==> config.mk <==
export PLATFORM = ihp-sg13g2
export DESIGN_NAME = pickup_engine
export DESIGN_NICKNAME = d
export VERILOG_FILES = /design/src/rtl/pickup_engine.sv
export SDC_FILE = /design/constraint.sdc
export NUM_CORES = 1
export LEC_CHECK = 0
export BUFFER_PORTS_ARGS = -buffer_cell sg13g2_buf_4
export CORE_MARGIN = 25
export CORE_UTILIZATION = 30
export CTS_CLUSTER_DIAMETER = 100
export DETAILED_ROUTE_END_ITERATION = 8
export PLACE_DENSITY = 0.5
export SETUP_SLACK_MARGIN = 0.05
export SLEW_MARGIN = 30
export SYNTH_ARGS = -nofsm -noshare
export SYNTH_HDL_FRONTEND = slang
export SYNTH_SLANG_ARGS = --single-unit
export TNS_END_PERCENT = 1
==> constraint.sdc <==
create_clock -name CLK -period 4.1 [get_ports CLK]
set_clock_uncertainty 0.05 [all_clocks]
set_input_delay 0.205 -clock CLK [delete_from_list [all_inputs] [get_ports CLK]]
set_output_delay 0.205 -clock CLK [all_outputs]
set_load 0.02 [all_outputs]
==> src/rtl/pickup_engine.sv <==
// pickup_engine: scans one coin slot per cycle, credits the lowest-index
// overlapping live tank, animates valid coins and respawns collected ones.
// Coin and score registers are writable over Avalon-MM.
module pickup_engine #(
   parameter int unsigned COIN_NUM    = 4,
   parameter int unsigned TANK_NUM    = 2,
   parameter int unsigned SCORE_W     = 16,
   parameter int unsigned TANK_SIZE   = 32,
   parameter int unsigned FRAME_DIV   = 2097152,
   parameter int unsigned RESPAWN_CYC = 0,
   parameter int unsigned COIN_BASE   = 2058,
   parameter int unsigned SCORE_BASE  = 2062
) (
   input  logic                   CLK,
   input  logic                   Reset,
   input  logic                   AVL_WRITE,
   input  logic [11:0]            AVL_ADDR,
   input  logic [31:0]            AVL_WRITEDATA,
   input  logic [10*TANK_NUM-1:0] tank_x,
   input  logic [10*TANK_NUM-1:0] tank_y,
   input  logic [TANK_NUM-1:0]    tank_alive,
   output logic [32*COIN_NUM-1:0] coin_attr_out,
   output logic [32*TANK_NUM-1:0] score_out,
   output logic [TANK_NUM-1:0]    collect_pulse
);
   localparam int unsigned SC_W  = (COIN_NUM > 1) ? $clog2(COIN_NUM) : 1;
   localparam int unsigned FD_W  = (FRAME_DIV > 1) ? $clog2(FRAME_DIV) : 1;
   localparam int unsigned RS_W  = (RESPAWN_CYC > 0) ? $clog2(RESPAWN_CYC + 1) : 1;
   localparam int unsigned CA_W  = 28;
   localparam int unsigned SUM_W = SCORE_W + 1;
   localparam int unsigned PX_W  = 11;

   // Coin attribute bits 27:0; bits 31:28 are reserved and never stored.
   logic [CA_W-1:0]    r_coin  [COIN_NUM];
   logic [RS_W-1:0]    r_resp  [COIN_NUM];
   logic [SCORE_W-1:0] r_score [TANK_NUM];
   logic [SC_W-1:0]    r_sc;
   logic [FD_W-1:0]    r_fdiv;

   logic [CA_W-1:0]     w_cur;
   logic [9:0]          w_cx;
   logic [9:0]          w_cy;
   logic [3:0]          w_val;
   logic [TANK_NUM-1:0] w_hit_vec;
   logic [TANK_NUM-1:0] w_win_oh;
   logic [COIN_NUM-1:0] w_coin_wr;
   logic [TANK_NUM-1:0] w_score_wr;
   logic                w_sc_wr;
   logic                w_take;
   logic                w_fwrap;
   logic [SUM_W-1:0]    w_sum [TANK_NUM];
   logic [SCORE_W-1:0]  w_sat [TANK_NUM];

   // Overlap test of the scanned coin against every tank; lowest index wins.
   always_comb begin
      w_cur     = r_coin[r_sc];
      w_cx      = w_cur[10:1];
      w_cy      = w_cur[20:11];
      w_val     = w_cur[27:24];
      w_hit_vec = '0;
      for (int t = 0; t < TANK_NUM; t++) begin
         w_hit_vec[t] = w_cur[0] && tank_alive[t]
            && (w_cx >= tank_x[10*t +: 10])
            && (PX_W'(w_cx) < (PX_W'(tank_x[10*t +: 10]) + PX_W'(TANK_SIZE)))
            && (w_cy >= tank_y[10*t +: 10])
            && (PX_W'(w_cy) < (PX_W'(tank_y[10*t +: 10]) + PX_W'(TANK_SIZE)));
      end
      w_win_oh = w_hit_vec & (~w_hit_vec + TANK_NUM'(1));
   end

   // Avalon address decode; a write to the scanned coin suppresses its hit.
   always_comb begin
      w_coin_wr  = '0;
      w_score_wr = '0;
      for (int i = 0; i < COIN_NUM; i++) begin
         w_coin_wr[i] = AVL_WRITE && (AVL_ADDR == 12'(COIN_BASE + i));
      end
      for (int t = 0; t < TANK_NUM; t++) begin
         w_score_wr[t] = AVL_WRITE && (AVL_ADDR == 12'(SCORE_BASE + t));
      end
      w_sc_wr = w_coin_wr[r_sc];
      w_take  = (|w_hit_vec) && !w_sc_wr;
      w_fwrap = (r_fdiv == FD_W'(FRAME_DIV - 1));
   end

   // Saturating score-plus-coin-value for each tank.
   always_comb begin
      for (int t = 0; t < TANK_NUM; t++) begin
         w_sum[t] = {1'b0, r_score[t]} + SUM_W'(w_val);
         w_sat[t] = w_sum[t][SCORE_W] ? {SCORE_W{1'b1}} : w_sum[t][SCORE_W-1:0];
      end
   end

   // Scan index, frame divider, coin slots, respawn counters, scores, pulses.
   always_ff @(posedge CLK or posedge Reset) begin
      if (Reset) begin
         r_sc          <= '0;
         r_fdiv        <= '0;
         collect_pulse <= '0;
         for (int i = 0; i < COIN_NUM; i++) begin
            r_coin[i] <= '0;
            r_resp[i] <= '0;
         end
         for (int t = 0; t < TANK_NUM; t++) begin
            r_score[t] <= '0;
         end
      end else begin
         r_sc          <= (r_sc == SC_W'(COIN_NUM - 1)) ? '0 : r_sc + SC_W'(1);
         r_fdiv        <= w_fwrap ? '0 : r_fdiv + FD_W'(1);
         collect_pulse <= w_take ? w_win_oh : '0;
         for (int i = 0; i < COIN_NUM; i++) begin
            if (w_coin_wr[i]) begin
               r_coin[i] <= AVL_WRITEDATA[CA_W-1:0];
               r_resp[i] <= '0;
            end else if (w_take && (r_sc == SC_W'(i))) begin
               r_coin[i][0] <= 1'b0;
               r_resp[i]    <= RS_W'(RESPAWN_CYC);
            end else if (!r_coin[i][0]) begin
               if ((RESPAWN_CYC > 0) && (r_resp[i] != '0)) begin
                  r_resp[i] <= r_resp[i] - RS_W'(1);
                  if (r_resp[i] == RS_W'(1)) begin
                     r_coin[i][0] <= 1'b1;
                  end
               end
            end else if (w_fwrap) begin
               r_coin[i][23:21] <= r_coin[i][23:21] + 3'd1;
            end
         end
         for (int t = 0; t < TANK_NUM; t++) begin
            if (w_score_wr[t]) begin
               r_score[t] <= AVL_WRITEDATA[SCORE_W-1:0];
            end else if (w_take && w_win_oh[t]) begin
               r_score[t] <= w_sat[t];
            end
         end
      end
   end

   // Output views of the registers: reserved coin bits and score MSBs read 0.
   always_comb begin
      for (int i = 0; i < COIN_NUM; i++) begin
         coin_attr_out[32*i +: 32] = {4'b0000, r_coin[i]};
      end
      for (int t = 0; t < TANK_NUM; t++) begin
         score_out[32*t +: 32] = 32'(r_score[t]);
      end
   end

endmodule
==> ihp-sg13g2_excerpts/config.mk <==
# Excerpt of ihp-sg13g2/config.mk
# A value set with ?= is a default, which the design's own settings replace.
export DONT_USE_CELLS += \
sg13g2_lgcp_1 \
sg13g2_sighold \
sg13g2_slgcp_1 \
sg13g2_dfrbp_2
export IO_PLACER_V ?= Metal2
export IO_PLACER_H ?= Metal3
export CORE_MARGIN ?= 17.5
export PLACE_DENSITY ?= 0.65
export MIN_ROUTING_LAYER    ?= Metal2
export MAX_ROUTING_LAYER    ?= Metal5
==> ihp-sg13g2_excerpts/tech.lef <==
# Excerpt of ihp-sg13g2/lef/sg13g2_tech.lef
LAYER Metal2
  TYPE ROUTING ;
  DIRECTION VERTICAL ;
  PITCH 0.48 ;
  WIDTH 0.20 ;
END Metal2
LAYER Metal3
  TYPE ROUTING ;
  DIRECTION HORIZONTAL ;
  PITCH 0.42 ;
  WIDTH 0.20 ;
END Metal3
LAYER Metal4
  TYPE ROUTING ;
  DIRECTION VERTICAL ;
  PITCH 0.48 ;
  WIDTH 0.20 ;
END Metal4
LAYER Metal5
  TYPE ROUTING ;
  DIRECTION HORIZONTAL ;
  PITCH 0.42 ;
  WIDTH 0.20 ;
END Metal5
# Excerpt of ihp-sg13g2/lef/sg13g2_stdcell.lef
SITE CoreSite
  CLASS CORE ;
  SIZE 0.48 BY 3.78 ;
END CoreSite
==> ihp-sg13g2_excerpts/setRC.tcl <==
# Excerpt of ihp-sg13g2/setRC.tcl
# Resistance in kohm and capacitance in pF, per um of wire. Final timing uses extracted values instead.
set_layer_rc -layer Metal2 -resistance 2.53519E-03 -capacitance 1.69121E-04
set_layer_rc -layer Metal3 -resistance 1.54329E-03 -capacitance 1.82832E-04
set_layer_rc -layer Metal4 -resistance 6.31424E-04 -capacitance 1.66454E-04
set_layer_rc -layer Metal5 -resistance 6.84051E-04 -capacitance 8.57431E-05
set_wire_rc -signal -resistance 2.07259E-03 -capacitance 1.73072E-04
set_wire_rc -clock -resistance 2.48603E-03 -capacitance 1.44812E-04
==> ihp-sg13g2_excerpts/cells.lib <==
/* An excerpt, not the whole library; the values are those that the flow read. Cells: for some kinds
   of gate, the type with the most total area after synthesis of the first run. It also covers part
   of the worst setup path after synthesis of the first run. Delay tables are given for some arcs of
   that path, cut to the rows and columns near its slews and loads. Of an arc's conditions, only
   those that set its delay on the path are kept. Further tables are examples, with their first few
   index points only. Other cells, attributes and tables are omitted. */
/* ihp-sg13g2/lib/sg13g2_stdcell_typ_1p20V_25C.lib */
library (sg13g2_stdcell_typ_1p20V_25C) {
  delay_model : table_lookup;
  capacitive_load_unit (1,pf);
  leakage_power_unit : "1pW";
  time_unit : "1ns";
  voltage_unit : "1V";
  nom_temperature : 25;
  nom_voltage : 1.2;
  operating_conditions (sg13g2_stdcell_typ_1p20V_25C) {
    process : 1;
    temperature : 25;
    voltage : 1.2;
  }
  lu_table_template (TIMING_DELAY_7x7ds1) {
    variable_1 : input_net_transition;
    variable_2 : total_output_net_capacitance;
  }
  power_lut_template (passive_POWER_7x1ds1) {
    variable_1 : input_transition_time;
  }
  cell (sg13g2_a221oi_1) {
    area : 14.5152;
    pin (Y) {
      direction : "output";
      function : "!((A1*A2)+(B1*B2)+C1)";
      max_capacitance : 0.3;
      timing () {
        related_pin : "A2";
        timing_sense : negative_unate;
        timing_type : combinational;
        when : "(A1 * B1 * !B2 * !C1)";
        cell_rise (TIMING_DELAY_7x7ds1) {
          index_1 ("0.0186, 0.0966");
          index_2 ("0.001, 0.0234, 0.039");
          values ( \
            "0.118621, 0.318279, 0.455509", \
            "0.148888, 0.349803, 0.48724" \
          );
        }
      }
    }
    pin (A1) {
      direction : "input";
      capacitance : 0.00296655;
    }
    pin (A2) {
      direction : "input";
      capacitance : 0.00300247;
    }
    pin (B1) {
      direction : "input";
      capacitance : 0.00292453;
    }
    pin (B2) {
      direction : "input";
      capacitance : 0.00302059;
    }
    pin (C1) {
      direction : "input";
      capacitance : 0.0028559;
    }
  }
  cell (sg13g2_and2_1) {
    area : 9.072;
    pin (X) {
      direction : "output";
      function : "(A*B)";
      max_capacitance : 0.3;
      timing () {
        related_pin : "A";
        timing_sense : positive_unate;
        timing_type : combinational;
        cell_rise (TIMING_DELAY_7x7ds1) {
          index_1 ("0.0186, 0.0966, 0.174");
          index_2 ("0.001, 0.0234");
          values ( \
            "0.0662975, 0.135082", \
            "0.0984872, 0.168245", \
            "0.119611, 0.190195" \
          );
        }
      }
    }
    pin (A) {
      direction : "input";
      capacitance : 0.00254256;
    }
    pin (B) {
      direction : "input";
      capacitance : 0.00253612;
    }
  }
  cell (sg13g2_buf_16) {
    area : 45.36;
    pin (X) {
      direction : "output";
      function : "A";
      max_capacitance : 4.8;
      timing () {
        related_pin : "A";
        timing_sense : positive_unate;
        timing_type : combinational;
        cell_rise (TIMING_DELAY_7x7ds1) {
          index_1 ("0.0186, 0.0966");
          index_2 ("0.001, 0.3744");
          values ( \
            "0.0559696, 0.129942", \
            "0.09361, 0.168776" \
          );
        }
      }
    }
    pin (A) {
      direction : "input";
      capacitance : 0.0170499;
    }
  }
  cell (sg13g2_dfrbpq_1) {
    area : 48.9888;
    cell_leakage_power : 510.516;
    pin (Q) {
      direction : "output";
      function : "IQ";
      max_capacitance : 0.3;
      timing () {
        related_pin : "CLK";
        timing_sense : non_unate;
        timing_type : rising_edge;
        cell_rise (TIMING_DELAY_7x7ds1) {
          index_1 ("0.0186, 0.0966, 0.174");
          index_2 ("0.001, 0.0234, 0.039");
          values ( \
            "0.156312, 0.221556, 0.264872", \
            "0.193883, 0.259702, 0.303134", \
            "0.219552, 0.28525, 0.328671" \
          );
        }
      }
    }
    pin (CLK) {
      direction : "input";
      capacitance : 0.00276968;
      internal_power () {
        rise_power (passive_POWER_7x1ds1) {
          index_1 ("0.0186, 0.0966, 0.174");
          values ( \
            "0.0110468, 0.0106605, 0.0106869" \
          );
        }
      }
    }
    pin (D) {
      direction : "input";
      capacitance : 0.00141962;
    }
    pin (RESET_B) {
      direction : "input";
      capacitance : 0.00508666;
    }
    ff (IQ,IQN) {
      clear : "RESET_B'";
      clocked_on : "CLK";
      next_state : "D";
    }
  }
  cell (sg13g2_mux2_1) {
    area : 18.144;
    cell_leakage_power : 246.339;
    pin (X) {
      direction : "output";
      function : "(!S*A0)+(S*A1)";
      max_capacitance : 0.3;
      timing () {
        related_pin : "A1";
        timing_sense : positive_unate;
        timing_type : combinational;
        cell_fall (TIMING_DELAY_7x7ds1) {
          index_1 ("0.0186, 0.0966");
          index_2 ("0.001, 0.0234");
          values ( \
            "0.0969935, 0.171768", \
            "0.128675, 0.204437" \
          );
        }
      }
    }
    pin (A0) {
      direction : "input";
      capacitance : 0.00278055;
    }
    pin (A1) {
      direction : "input";
      capacitance : 0.00288461;
    }
    pin (S) {
      direction : "input";
      capacitance : 0.00505031;
    }
  }
  cell (sg13g2_nand2b_1) {
    area : 9.072;
    pin (Y) {
      direction : "output";
      function : "!(!A_N*B)";
      max_capacitance : 0.3;
      timing () {
        related_pin : "B";
        timing_sense : negative_unate;
        timing_type : combinational;
        cell_fall (TIMING_DELAY_7x7ds1) {
          index_1 ("0.0966, 0.174, 0.3294");
          index_2 ("0.001, 0.0234, 0.039");
          values ( \
            "0.0611691, 0.167966, 0.232847", \
            "0.0754259, 0.198831, 0.266945", \
            "0.0940075, 0.24977, 0.326231" \
          );
        }
      }
    }
    pin (A_N) {
      direction : "input";
      capacitance : 0.00224218;
    }
    pin (B) {
      direction : "input";
      capacitance : 0.00302537;
    }
  }
  cell (sg13g2_o21ai_1) {
    area : 9.072;
    cell_leakage_power : 126.64;
    pin (Y) {
      direction : "output";
      function : "!((A1+A2)*B1)";
      max_capacitance : 0.3;
    }
    pin (A1) {
      direction : "input";
      capacitance : 0.00337155;
    }
    pin (A2) {
      direction : "input";
      capacitance : 0.0033406;
    }
    pin (B1) {
      direction : "input";
      capacitance : 0.00320963;
    }
  }
  cell (sg13g2_or3_1) {
    area : 12.7008;
    pin (X) {
      direction : "output";
      function : "(A+B+C)";
      max_capacitance : 0.3;
      timing () {
        related_pin : "A";
        timing_sense : positive_unate;
        timing_type : combinational;
        cell_fall (TIMING_DELAY_7x7ds1) {
          index_1 ("0.0186, 0.0966");
          index_2 ("0.001, 0.0234, 0.039");
          values ( \
            "0.132965, 0.207909, 0.245782", \
            "0.159973, 0.235072, 0.273302" \
          );
        }
      }
    }
    pin (A) {
      direction : "input";
      capacitance : 0.00259423;
    }
    pin (B) {
      direction : "input";
      capacitance : 0.00252763;
    }
    pin (C) {
      direction : "input";
      capacitance : 0.00240308;
    }
  }
}
---- After elaboration in Yosys (flattened, before gate mapping) ----
Index checks and enable logic that the tools add are counted.
storage, ports and cells
  bits in registers ....................... 169
  bits of input ports ..................... 89
  output and inout port bits .............. 194
  logic and storage cells ................. 139
operators by class
  add/sub/neg operators ................... 13
  magnitude comparators ................... 10
  eq/ne operators ......................... 14
  muxes and demuxes ....................... 38
  bitwise gates (word level) .............. 3
  reduce and logical (&&, ||, !) cells .... 44
operator list
  kind                     number
  $mux W16                 6
  $eq A12 B12 Y1 const B   6
  $bmux W28 S2             1
  $mux W28                 2
  $mux W3                  16
  $add A10 B6 Y11 const B  4
  $lt A10 B11 Y1           4
  $ge A10 B10 Y1           4
  $add A16 B4 Y17          2
  $reduce_bool A2 Y1       14
  $logic_and A1 B1 Y1      23
  $add A21 B1 Y21 const B  1
  $eq A21 B21 Y1 const B   1
  $mux W21                 1
  $add A3 B1 Y3 const B    4
  $reduce_and A3 Y1        4
  $mux W1                  9
  $ne A2 B2 Y1 const B     4
  $add A2 B1 Y2 const B    2
  $eq A2 B2 Y1 const B     2
  $mux W2                  2
  $ge A3 B3 Y1 const B     1
  $lt A2 B3 Y1 const B     1
  $not A2 Y3               1
  7 further kinds          7

---- Longest topological paths before layout ----
Gate-level depths: netlist of the first run.
  word-level depth ........................ 15
  depth in mapped cells ................... 18
  depth with buffers taken out ............ 11

---- Worst setup path before layout of the first run ----
OpenSTA, ideal clock, no wires.
  path kind ............................... register to register
  start point ............................. register r_sc[1]
  end point ............................... register r_score (netlist bit score_out[12])
  library setup time ...................... 0.122 ns
  data arrival time ....................... 1.996 ns
  required time ........................... 3.928 ns
  path slack .............................. 1.932 ns
  cell stages (with the launch flop) ...... 16
  buffers on the path ..................... 4
  period minus slack after synthesis ...... 2.168 ns
  cells stage by stage .................... dfrbpq_1 > buf_16 > buf_16 > mux4_1 > buf_4 > o21ai_1 > a21oi_1 > or3_1 > a221oi_1 > nand2b_1 > nor4_2 > and2_1 > buf_4 > and3_1 > mux2_1 > mux2_1
on the way
  word-level cells in the longest chain between the ends .. 14
  elaborated cells on any way between the ends .. 36
  classes of those cells .................. add/sub (2); order compare (8); mux (8); bitwise (3); reduce/logical (15)
ends and longest elaborated chain
  what                                                   line    text
  from (decl)                                            37      logic [SC_W-1:0] r_sc;
  from (signal assigned)                                 108     r_sc <= (r_sc == SC_W'(COIN_NUM - 1)) ? '0 : r_sc + SC_W'(1);
  $not A2 Y3 (implied by the code)                       56      w_cur = r_coin[r_sc];
  $bmux W28 S2                                           56
  $mux W28 (implied by the code) (2 in series)           56
  $ge A10 B10 Y1 or $logic_and A1 B1 Y1 (tied branches)  63, 62
  $logic_and A1 B1 Y1                                    63      && (w_cx >= tank_x[10*t +: 10])
  $logic_and A1 B1 Y1                                    64      && (PX_W'(w_cx) < (PX_W'(tank_x[10*t +: 10]) + PX_W'(TANK_SIZE)))
  $logic_and A1 B1 Y1                                    65      && (w_cy >= tank_y[10*t +: 10])
  $logic_and A1 B1 Y1                                    66      && (PX_W'(w_cy) < (PX_W'(tank_y[10*t +: 10]) + PX_W'(TANK_SIZE)));
  $not A2 Y2                                             68      w_win_oh = w_hit_vec & (~w_hit_vec + TANK_NUM'(1));
  $add A2 B1 Y2                                          68
  $and A2 B2 Y2                                          68
  $logic_and A1 B1 Y1                                    132     end else if (w_take && w_win_oh[t]) begin
  $reduce_bool A2 Y1 (no line)                           n/a
  to (signal, indexed assignment)                        131     r_score[t] <= AVL_WRITEDATA[SCORE_W-1:0];
  to (signal, indexed assignment)                        133     r_score[t] <= w_sat[t];
  to (decl)                                              36      logic [SCORE_W-1:0] r_score [TANK_NUM];
Parallel ways exist; a longest one is shown, timed or not. The select of a mux whose other input is x is not followed.
A chain may end at the register's enable or synchronous reset.

---- Worst setup path in the final report of the first run ----
  start point ............................. register r_sc[1]
  end point ............................... register r_score (netlist bit score_out[39])
Same word-level chain as after synthesis.

---- The excerpt's cells in the synthesized netlist of the first run ----
instances and area
  cell              number  area of all instances (sq um)
  dfrbpq_1          169     8279.1
  mux2_1            90      1633.0
  o21ai_1           85      771.1
  a221oi_1          30      435.5
  and2_1            40      362.9
  nand2b_1          29      263.1
  buf_16            5       226.8
  or3_1             4       50.8
  other types (35)  666     6850.3
  all cells         1118    18872.6

---- Cell delays on the worst setup path before layout of the first run ----
OpenSTA, ideal clock, no wires.
launch
  path kind ............................... register to register
  launch clock arrival .................... 0.0000 ns
arc by arc
  cell      arc     transitions  input slew (ns)  fanout  load (pF)  arc delay (ns)
  dfrbpq_1  CLK->Q  rise->rise   0.0000           1       0.0173     0.1948
  buf_16    A->X    rise->rise   0.0798           4       0.0468     0.0947
  buf_16    A->X    rise->rise   0.0283           10      0.1058     0.0814
  mux4_1    S0->X   rise->fall   0.0403           1       0.0036     0.2150
  buf_4     A->X    fall->fall   0.0402           9       0.0250     0.0895
  o21ai_1   A2->Y   fall->rise   0.0345           1       0.0031     0.0794
  a21oi_1   A2->Y   rise->fall   0.0696           1       0.0026     0.0696
  or3_1     A->X    fall->fall   0.0423           1       0.0030     0.1477
  a221oi_1  A2->Y   fall->rise   0.0343           2       0.0064     0.1733
  nand2b_1  B->Y    rise->fall   0.1499           1       0.0056     0.0955
  nor4_2    C->Y    fall->rise   0.0608           2       0.0056     0.1318
  and2_1    A->X    rise->rise   0.1119           3       0.0092     0.1283
  buf_4     A->X    rise->rise   0.0528           10      0.0281     0.1114
  and3_1    B->X    rise->rise   0.0460           1       0.0051     0.1237
  mux2_1    S->X    rise->fall   0.0428           1       0.0028     0.1544
  mux2_1    A1->X   fall->fall   0.0366           1       0.0014     0.1057
at the end point
  data arrival time ....................... 1.9965 ns
  required time ........................... 3.9282 ns
  path slack .............................. 1.9318 ns

==> flow_metrics.env, run 1 <==
export IMPL_result_of_the_run="finished with violations"
export IMPL_failing_checks="max-fanout violations"
export IMPL_hold_depth=3
export IMPL_tightest_slew_ns=0.440
export IMPL_post_route_drc_count=0
export IMPL_syn_area_per_cell_sq_um=16.9
export IMPL_postRouteWirelength_mm=53.7
export IMPL_routed_wl_metal4_microns=759
export IMPL_worst_path_fanout_max=8
export IMPL_max_cap_viol_count=0
export IMPL_report_final_setup_viol=0
export IMPL_slew_limit_headroom=0.825
export IMPL_metal3_wirelength_mm=25.3
export IMPL_number_of_max_slew_violations_in_the_final_report=0
export IMPL_antenna_violations_before_repair=0
export IMPL_worst_r2r_cell_count=14
export IMPL_cts_path_max_buffers=3
export IMPL_power_per_cell_area_mw_per_mm2=175
export IMPL_floorplan_die_height_microns=301
export IMPL_taps=0
export IMPL_cts_sinks=169
export IMPL_p_total_mw=4.15
export IMPL_fanout_violations=1
export IMPL_io_pins=283
export IMPL_critPathArrivalTime_ns=3.30
export IMPL_holdCritPathClass="input pin to flip-flop"
export IMPL_metal2_length_mm=27.6
export IMPL_number_of_nets_in_the_final_layout=1510
export IMPL_yosysWarnings=1
export IMPL_setup_worst_path_class="flip-flop to flip-flop"
export IMPL_fin_worst_hold_slack_ns=0.0195
export IMPL_post_synth_inst_count=1118
export IMPL_period_share=0.762
export IMPL_synth_top_area_cell="sg13g2_dfrbpq_1"
export IMPL_fmax_ghz=0.320
export IMPL_hold_violations=0
export IMPL_cts_tree="built"
export IMPL_post_cts_resize_count=0
export IMPL_post_cts_hold_buffer_count=27
export IMPL_globalplace_congestion=0.573
export IMPL_grt_overflow=0
export IMPL_post_synth_top_count_cell="sg13g2_dfrbpq_1"
export IMPL_worstSkewPairLatency_ns=0.38
export IMPL_growth_of_design_area_from_synthesis_to_finish_pct=25.8
export IMPL_detailroute_via_count=8905
export IMPL_postSynth_topFlopCell="sg13g2_dfrbpq_1"
export IMPL_worst_endpoint_required_ns=4.28
export IMPL_unique_cell_type_count_in_the_yosys_netlist=43
export IMPL_startpoint_type="flip-flop"
export IMPL_placement_rows=65
export IMPL_post_cts_setup_buffer_count=0
export IMPL_fin_tns_setup_ns=0
export IMPL_postRouteAntennaNets=0
export IMPL_final_period_minus_worst_setup_slack_ns=3.12
export IMPL_core_box_area_sq_mm=0.0614
export IMPL_synth_top_area_frac=0.439
export IMPL_die_width_microns=301
export IMPL_antennaDiodeCount=0
export IMPL_dr_pass1_iters=5
export IMPL_grt_pass1_wl_mm=75.6
export IMPL_groute_usage_overall=0.0762
export IMPL_numCtsBuffers=49
export IMPL_synth_seq_area_share=0.439
export IMPL_place_port_buffers=230
export IMPL_avgViaCountPerCell=6.24
export IMPL_root_buffer="sg13g2_buf_8"
export IMPL_cts_max_level=5
export IMPL_post_synth_most_frequent_cells="sg13g2_dfrbpq_1 (169), sg13g2_nand2_1 (99), sg13g2_buf_1 (91)"
export IMPL_synth_area_leaders="sg13g2_dfrbpq_1 (44%), sg13g2_mux2_1 (8.7%), sg13g2_mux4_1 (4.8%), sg13g2_o21ai_1 (4.1%), sg13g2_nand2_1 (3.8%)"
export IMPL_finish_cell_count_without_fillers=1428
export IMPL_rsz_0062_raised_after_global_routing="false"
export IMPL_vdd_ir_drop_max_mv=3.27
export IMPL_dr_first_iter_drc_count=499
export IMPL_dp_cells=1343
export IMPL_dpl_hpwl_mm=44.0
export IMPL_initial_core_util=0.307
export IMPL_wire_per_inst_microns=37.6
export IMPL_postSynthRegisterBits=169
export IMPL_die_area_sq_mm=0.0905
export IMPL_maximum_number_of_pins_on_one_net_before_global_route_repair=17
export IMPL_clk_transition_reported_paths_ns=0.03
export IMPL_mappedNetlistArea_sq_mm=0.0189
export IMPL_fraction_of_layout_instances_using_a_drive_strength_above_1=0.216
export IMPL_first_global_vias=9187
export IMPL_critPathCaptureType="flip-flop"
export IMPL_p_leak_nw=2520
## stage by stage
step | cell area (sq um) | util | setup WS, ns
final | 23700 | 0.386 | 0.976
after global routing | 23700 | 0.386 | 0.682
after CTS | 23700 | 0.386 | 0.943
after detailed placement | 21700 | 0.354 | 0.931
after global placement | 21700 | 0.354 | 0.989
after floorplan | 19200 | - | 0.764
## power by group
part / total, mW / internal, mW / switching, mW
logic: 0.190 / 0.0814 / 0.108
registers: 2.22 / 2.22 / 0.00378
clock network: 1.73 / 1.16 / 0.568
total: 4.15 / 3.46 / 0.680
## worst max-delay path: stages (launching register included)
cell and delay (ns):
sg13g2_dfrbpq_1 0.38, sg13g2_buf_2 0.27, sg13g2_buf_1 0.23, sg13g2_mux4_1 0.38, sg13g2_nor2_2 0.11, sg13g2_nand3_1 0.10, sg13g2_a22oi_1 0.11, sg13g2_a21oi_1 0.10
sg13g2_a21o_1 0.13, sg13g2_or4_1 0.17, sg13g2_a21o_1 0.26, sg13g2_nor2_1 0.26, sg13g2_buf_1 0.20, sg13g2_nand2_1 0.08, sg13g2_a221oi_1 0.15
## cells by family (layout without fill, tap and decap cells)
| kind of cell | after synthesis | in the layout | synth area share |
|---|---|---|---|
| buffers and inverters | 200 | 463 | 0.0935 |
| flip-flops | 169 | 169 | 0.439 |
| AND/OR/NAND/NOR | 394 | 394 | 0.192 |
| other | 1 | 48 | 0.000385 |
| AO/OA/AOI/OAI | 207 | 207 | 0.115 |
| XOR/XNOR | 32 | 32 | 0.0246 |
| multiplexers | 115 | 115 | 0.136 |
## sequential cells by signal, summed over array words and instances (netlist names)
register,count
r_sc,2
collect_pulse,2
score_out,32
coin_attr_out,112
r_fdiv,21
## path summary, 6_finish.rpt
path / startpoint / to / slack (ns)
worst min register to register: r_fdiv[12]$_DFF_PP0_ / r_fdiv[12]$_DFF_PP0_ / 0.23
worst min-delay path: AVL_WRITEDATA[7] / score_out[7]$_DFFE_PP0P_ / 0.02
worst max register to register: r_sc[1]$_DFF_PP0_ / score_out[39]$_DFFE_PP0P_ / 0.98
worst max-delay path: r_sc[1]$_DFF_PP0_ / score_out[39]$_DFFE_PP0P_ / 0.98
max in group asynchronous: Reset / coin_attr_out[8]$_DFFE_PP0P_ / 2.72
min in group asynchronous: Reset / coin_attr_out[47]$_DFFE_PP0P_ / 0.21
## cells in the final DEF (no fill, tap or decap), types with 6 or more instances in the layout
| cell type | instances |
|---|---|
| sg13g2_nand3_1 | 50 |
| sg13g2_a21oi_1 | 51 |
| sg13g2_a221oi_1 | 30 |
| sg13g2_dfrbpq_1 | 169 |
| sg13g2_nor2b_1 | 12 |
| sg13g2_mux2_1 | 90 |
| sg13g2_buf_4 | 230 |
| sg13g2_tielo | 48 |
| sg13g2_nor2_1 | 54 |
| sg13g2_xor2_1 | 12 |
| sg13g2_a22oi_1 | 22 |
| sg13g2_nand2_1 | 99 |
| sg13g2_dlygate4sd3_1 | 27 |
| sg13g2_and3_1 | 17 |
| sg13g2_mux4_1 | 24 |
| sg13g2_buf_16 | 16 |
| sg13g2_a21o_1 | 9 |
| sg13g2_buf_1 | 73 |
| sg13g2_buf_8 | 33 |
| sg13g2_nand2b_1 | 29 |
| sg13g2_inv_1 | 79 |
| sg13g2_nand4_1 | 16 |
| sg13g2_and4_1 | 6 |
| sg13g2_a21oi_2 | 8 |
| sg13g2_or4_1 | 9 |
| sg13g2_or2_1 | 9 |
| sg13g2_and2_1 | 40 |
| sg13g2_nand3b_1 | 9 |
| sg13g2_nor3_1 | 21 |
| sg13g2_xnor2_1 | 20 |
| sg13g2_o21ai_1 | 85 |
## cell type report
| type | instances | area, sq um |
|---|---|---|
| sequential | 169 | 8280 |
| fill | 3844 | 37700 |
| clock inverter | 9 | 49.0 |
| timing repair buffer | 334 | 4350 |
| inverter | 71 | 388 |
| multi-input combinational | 748 | 8820 |
| clock buffer | 49 | 1500 |
| tie | 48 | 348 |
## metal layers
metal | global-route usage | part of all wire | vias to the layer above
Metal4 | 0.000476 | 0.014 | 2
Metal3 | 0.129 | 0.47 | 129
Metal1 | - | - | 4589
Metal2 | 0.181 | 0.51 | 4185
Metal5 | 0 | 0.00086 | -
Note: power is estimated with default switching activity, not from simulation.
==> run 2: changes to the inputs <==
clock period = 2.9 ns   (was 4.1 ns; I/O delays follow)
==> run 2 against run 1 <==
Against the previous run:
- the flow still finishes with violations (max-fanout violations)
- count of clock-buffer cells in the layout unchanged
- non-clock buffer count increased by 17
- fmax increased by 19%
- register-to-register slack got worse by 0.71 ns
- via count decreased by 1.0%
- sequential share of layout area decreased by 0.30 points
- design area increased by 0.86%
- clock power increased by 42%
- die area unchanged
==> flow_metrics.env, run 2 (synthesized netlist as in run 1, its figures left out) <==
export IMPL_worst_path_fanout_max=8
export IMPL_setup_worst_path_class="flip-flop to flip-flop"
export IMPL_cts_sinks=169
export IMPL_fanout_violations=1
export IMPL_maximum_number_of_pins_on_one_net_before_global_route_repair=17
export IMPL_cpLargestDelayFamily="simple AND/OR/NAND/NOR gates"
export IMPL_postRouteWirelength_mm=54.2
export IMPL_layout_common_cells="sg13g2_buf_4 (234), sg13g2_dfrbpq_1 (169), sg13g2_nand2_1 (99), sg13g2_mux2_1 (90), sg13g2_o21ai_1 (85)"
export IMPL_die_width_microns=301
export IMPL_initial_core_util=0.307
export IMPL_rsz_0062_raised_after_global_routing="false"
export IMPL_detailroute_via_count=8816
export IMPL_antenna_violations_before_repair=0
export IMPL_cts_path_max_buffers=3
export IMPL_vdd_ir_drop_max_mv=11.8
export IMPL_filler_cell_count=3835
export IMPL_cts_tree="built"
export IMPL_critical_path_slowest_cell="sg13g2_mux4_1"
export IMPL_postRouteAntennaNets=0
export IMPL_die_area_sq_mm=0.0905
export IMPL_share_clk_of_total_power=0.419
export IMPL_holdCritStartpoint="AVL_ADDR[2]"
export IMPL_critPathArrivalTime_ns=2.82
export IMPL_worst_r2r_cell_count=14
export IMPL_groute_usage_overall=0.0779
export IMPL_fraction_of_layout_instances_using_a_drive_strength_above_1=0.222
export IMPL_switching_share=0.165
export IMPL_whs_endpoint="score_out[39]$_DFFE_PP0P_"
export IMPL_p_leak_nw=2510
export IMPL_dp_cells=1354
export IMPL_clk_transition_reported_paths_ns=0.03
export IMPL_mostFrequentLayoutCell="sg13g2_buf_4"
export IMPL_cts_max_level=5
export IMPL_dpl_hpwl_mm=44.1
export IMPL_growth_of_design_area_from_synthesis_to_finish_pct=26.9
export IMPL_finish_utilization=0.390
export IMPL_holdCritPathClass="input pin to flip-flop"
export IMPL_antennaDiodeCount=0
export IMPL_report_final_setup_viol=0
export IMPL_grt_overflow=0
export IMPL_cp_cell_sequence="buf_4 > buf_1 > mux4_1 > inv_1 > a221oi_1 > nand2_1 > a221oi_1 > nand2b_1 > nor4_2 > and2_2 > nor2_1 > buf_2 > o21ai_1 > a221oi_1"
export IMPL_dr_first_iter_drc_count=445
export IMPL_startpoint_type="flip-flop"
export IMPL_critical_path_top_cell_by_count="sg13g2_a221oi_1"
export IMPL_tightest_slew_ns=0.384
export IMPL_grt_pass1_wl_mm=77.5
export IMPL_switching_power_mw=0.968
export IMPL_floorplan_die_height_microns=301
export IMPL_power_sequential_fraction=0.535
export IMPL_core_box_area_sq_mm=0.0614
export IMPL_rr_startpoint="r_sc[1]$_DFF_PP0_"
export IMPL_worstSkewPairLatency_ns=0.38
export IMPL_hold_depth=4
export IMPL_io_pins=283
export IMPL_numCtsBuffers=49
export IMPL_metal2_length_mm=27.9
export IMPL_taps=0
export IMPL_root_buffer="sg13g2_buf_8"
export IMPL_fin_tns_setup_ns=0
export IMPL_cp_num_buf_inv=4
export IMPL_power_per_cell_area_mw_per_mm2=245
export IMPL_critPathCaptureType="flip-flop"
export IMPL_first_global_vias=9456
export IMPL_place_port_buffers=230
export IMPL_final_period_minus_worst_setup_slack_ns=2.63
export IMPL_hold_violations=0
export IMPL_dr_pass1_iters=4
export IMPL_placement_rows=65
export IMPL_slew_limit_headroom=0.847
export IMPL_result_of_the_run="finished with violations"
export IMPL_globalplace_congestion=0.571
export IMPL_worst_endpoint_required_ns=3.09
export IMPL_fmax_ghz=0.380
export IMPL_metal3_wirelength_mm=25.9
export IMPL_regToRegSetupSlack_ns=0.27
export IMPL_wire_per_inst_microns=37.5
export IMPL_regToRegEndpoint="score_out[4]$_DFFE_PP0P_"
export IMPL_routed_wl_metal4_microns=365
export IMPL_number_of_max_slew_violations_in_the_final_report=0
export IMPL_post_route_drc_count=0
export IMPL_largest_incremental_delay_on_the_critical_path_ns=0.27
export IMPL_period_share=0.907
export IMPL_intPower_mw=4.90
export IMPL_top_signal_layer_used="Metal4"
export IMPL_finish_cell_count_without_fillers=1445
export IMPL_largest_register_ffs=112
export IMPL_power_share_combinational=0.046
export IMPL_failing_checks="max-fanout violations"
export IMPL_max_cap_viol_count=0
export IMPL_number_of_nets_in_the_final_layout=1527
export IMPL_avgViaCountPerCell=6.10
run 2: cell types whose count changed in the layout (fill, tap and decap cells not counted), moves of 2 or more:
cell          previous run  this run
sg13g2_buf_1            73        80
sg13g2_buf_4           230       234
sg13g2_buf_2             4         7
sg13g2_buf_8            33        35
run 2: repair_timing:
action | 4_1_cts | 5_1_grt
gates resized for setup | 0 | 3
hold buffers | 28 | 0
setup buffers | 0 | 5
hold endpoints to repair | 121 | 0
setup endpoints to repair | 0 | 28
run 2: final cells by class:
class / instances / area (sq um) / share of cell area
Timing Repair Buffer: 351 / 4550 / 0.190
Sequential cell: 169 / 8280 / 0.346
Multi-Input combinational cell: 748 / 8830 / 0.369
Tie cell: 48 / 348 / 0.0146
Clock buffer: 49 / 1500 / 0.0628
Inverter: 71 / 390 / 0.0163
Clock inverter: 9 / 49.0 / 0.00205
run 2: worst min-delay path, stage by stage:
cell,delay (ns)
sg13g2_buf_4,0.07
sg13g2_and3_1,0.11
sg13g2_nor2_1,0.07
sg13g2_a221oi_1,0.07
run 2: through the flow:
step                      hold slack [ns]  area, sq um  total power [mW]  setup slack, ns
after floorplan                     0.191        19200              3.30            0.732
after global placement              0.219        21900              3.41            0.184
after CTS                          0.0368        23900              5.90            0.139
after global routing               0.0587        23900              6.04           0.0511
after detailed placement            0.222        21900              3.41            0.197
final                              0.0681        23900              5.87            0.269
run 2: power by group through the flow:
stage          combinational (mW)  sequential [mW]  clock (mW)
2_1_floorplan               0.123             3.18           0
3_3_place_gp                0.245             3.17           0
3_5_place_dp                0.246             3.17           0
4_1_cts                     0.271             3.14        2.49
5_1_grt                     0.299             3.14        2.61
6_report                    0.271             3.14        2.46
run 2: worst max-delay path by stage:
stage,startpoint,to,slack [ns],depth (start not counted)
floorplan,r_sc[1]$_DFF_PP0_,score_out[12]$_DFFE_PP0P_,0.73,15
global placement,r_sc[1]$_DFF_PP0_,score_out[7]$_DFFE_PP0P_,0.18,13
detailed placement,r_sc[1]$_DFF_PP0_,score_out[38]$_DFFE_PP0P_,0.20,13
CTS,r_sc[1]$_DFF_PP0_,score_out[38]$_DFFE_PP0P_,0.14,13
global route,r_sc[1]$_DFF_PP0_,score_out[5]$_DFFE_PP0P_,0.05,14
finish,r_sc[1]$_DFF_PP0_,score_out[4]$_DFFE_PP0P_,0.27,14
run 2: metal layers:
| metal | global-route usage | up-vias |
|---|---|---|
| Metal2 | 0.180 | 4138 |
| Metal1 | - | 4621 |
| Metal3 | 0.135 | 57 |
| Metal4 | 0.000761 | 0 |
| Metal5 | 0 | - |
==> run 3: changes to the inputs <==
CORE_UTILIZATION = 40   (was 30)
GPL_ROUTABILITY_DRIVEN = 0   (was not set)
PLACE_DENSITY = not set   (was 0.5)
==> run 3 against run 2 <==
Against the previous run:
- the run still ends with max-fanout violations unresolved
- worst hold slack got worse by 0.0067 ns
- non-clock buffer count decreased by 5
- fmax decreased by 3.6%
- total power decreased by 0.34%
- flip-flop and latch count unchanged
- wire length decreased by 6.2%
- final cell count decreased by 0.35%
- utilization increased by 12 points
- combinational power about the same
- via count increased by 2.0%
- critical path type unchanged
- highest routed layer is now Metal5
==> flow_metrics.env, run 3 (synthesized netlist as in run 1, its figures left out) <==
export IMPL_worst_endpoint_required_ns=3.08
export IMPL_power_per_cell_area_mw_per_mm2=245
export IMPL_holdCritPathClass="input pin to flip-flop"
export IMPL_fraction_of_layout_instances_using_a_drive_strength_above_1=0.223
export IMPL_result_of_the_run="finished with violations"
export IMPL_floorplan_die_height_microns=267
export IMPL_cts_sinks=169
export IMPL_top_signal_layer_used="Metal5"
export IMPL_cts_path_max_buffers=3
export IMPL_dp_cells=1352
export IMPL_slew_limit_headroom=0.843
export IMPL_cts_max_level=5
export IMPL_finish_cell_count_without_fillers=1440
export IMPL_groute_usage_overall=0.0911
export IMPL_failing_checks="max-fanout violations"
export IMPL_antennaDiodeCount=0
export IMPL_detailroute_via_count=8992
export IMPL_grt_overflow=0
export IMPL_metal3_wirelength_mm=23.5
export IMPL_finish_utilization=0.512
export IMPL_core_box_area_sq_mm=0.0466
export IMPL_io_pins=283
export IMPL_mostFrequentLayoutCell="sg13g2_buf_4"
export IMPL_root_buffer="sg13g2_buf_8"
export IMPL_wire_per_inst_microns=35.3
export IMPL_worstSkewPairLatency_ns=0.37
export IMPL_dpl_hpwl_mm=41.6
export IMPL_clk_transition_reported_paths_ns=0.03
export IMPL_metal2_length_mm=26.3
export IMPL_taps=0
export IMPL_number_of_nets_in_the_final_layout=1522
export IMPL_setup_worst_path_class="flip-flop to flip-flop"
export IMPL_hold_violations=0
export IMPL_register_area_sq_mm=0.00828
export IMPL_period_share=0.941
export IMPL_numCtsBuffers=49
export IMPL_critPathCaptureType="flip-flop"
export IMPL_layout_common_cells="sg13g2_buf_4 (232), sg13g2_dfrbpq_1 (169), sg13g2_nand2_1 (99), sg13g2_mux2_1 (90), sg13g2_o21ai_1 (85)"
export IMPL_worst_path_fanout_max=8
export IMPL_grt_pass1_wl_mm=73.4
export IMPL_p_leak_nw=1600
export IMPL_postRouteAntennaNets=0
export IMPL_place_port_buffers=230
export IMPL_rsz_0062_raised_after_global_routing="true"
export IMPL_report_final_setup_viol=0
export IMPL_die_area_sq_mm=0.0714
export IMPL_routed_wl_metal4_microns=976
export IMPL_critPathArrivalTime_ns=2.91
export IMPL_vdd_ir_drop_max_mv=4.91
export IMPL_initial_core_util=0.405
export IMPL_fin_tns_setup_ns=0
export IMPL_postRouteWirelength_mm=50.8
export IMPL_die_width_microns=267
export IMPL_filler_cell_count=2614
export IMPL_fmax_ghz=0.366
export IMPL_growth_of_design_area_from_synthesis_to_finish_pct=26.6
export IMPL_multi_input_comb_area_sq_mm=0.00882
export IMPL_maximum_number_of_pins_on_one_net_before_global_route_repair=17
export IMPL_placement_rows=57
export IMPL_number_of_max_slew_violations_in_the_final_report=0
export IMPL_cts_tree="built"
export IMPL_dr_pass1_iters=4
export IMPL_final_period_minus_worst_setup_slack_ns=2.73
export IMPL_dr_first_iter_drc_count=378
export IMPL_tightest_slew_ns=0.394
export IMPL_startpoint_type="flip-flop"
export IMPL_largest_register_ffs=112
export IMPL_avgViaCountPerCell=6.24
export IMPL_antenna_violations_before_repair=0
export IMPL_first_global_vias=9149
export IMPL_max_cap_viol_count=0
export IMPL_fanout_violations=1
export IMPL_fin_worst_hold_slack_ns=0.0614
export IMPL_post_route_drc_count=0
run 3: timing repair:
item	CTS	global route
endpoints found under the hold margin	124	0
endpoints found under the setup margin	0	16
hold buffers	29	0
setup buffers	0	1
resized for setup	0	2
run 3: metrics by stage:
| stage | power, mW | worst slack [ns] | instance area [sq um] |
|---|---|---|---|
| finish | 5.85 | 0.171 | 23900 |
| CTS | 5.86 | 0.104 | 23900 |
| global route | 5.99 | 0.0247 | 23900 |
| floorplan | 3.30 | 0.732 | 19200 |
| detailed placement | 3.41 | 0.159 | 21900 |
| global placement | 3.40 | 0.226 | 21900 |
run 3: final timing paths:
kind / start / to / slack (ns) / depth (start not counted)
worst max-delay path: r_sc[0]$_DFF_PP0_ / score_out[39]$_DFFE_PP0P_ / 0.17 / 15
worst min-delay path: AVL_ADDR[2] / score_out[44]$_DFFE_PP0P_ / 0.06 / 4
worst max register to register: r_sc[0]$_DFF_PP0_ / score_out[39]$_DFFE_PP0P_ / 0.17 / 15
worst min register to register: r_fdiv[5]$_DFF_PP0_ / r_fdiv[5]$_DFF_PP0_ / 0.23 / 1
max in group asynchronous: Reset / coin_attr_out[9]$_DFFE_PP0P_ / 1.56 / 6
min in group asynchronous: Reset / r_fdiv[15]$_DFF_PP0_ / 0.39 / 3
run 3: layer usage:
layer / vias up / GRT usage
Metal5: - / 0
Metal4: 2 / 0.00149
Metal3: 155 / 0.151
Metal2: 4222 / 0.218
Metal1: 4613 / -
run 3: cell type report:
cell class	count	area share
inverter	71	0.0163
timing repair buffer	346	0.189
multi-input combinational	748	0.369
sequential	169	0.346
clock buffer	49	0.0629
clock inverter	9	0.00205
tie	48	0.0146
run 3: critical path, stage by stage, from the launching register on:
cell and delay (ns):
sg13g2_dfrbpq_1 0.28, sg13g2_buf_4 0.21, sg13g2_buf_1 0.13, sg13g2_mux4_1 0.23, sg13g2_buf_1 0.14, sg13g2_nor3_1 0.13
sg13g2_o21ai_1 0.09, sg13g2_nand2_1 0.05, sg13g2_nor4_1 0.05, sg13g2_mux2_2 0.14, sg13g2_or4_1 0.22, sg13g2_a21o_1 0.18
sg13g2_buf_1 0.19, sg13g2_nor3_2 0.24, sg13g2_buf_1 0.17, sg13g2_a221oi_1 0.09
run 3: where the power goes:
part	switching, mW	total (mW)	internal (mW)
clock	0.792	2.44	1.65
sequential	0.00524	3.14	3.13
combinational	0.153	0.269	0.116
total	0.950	5.85	4.90
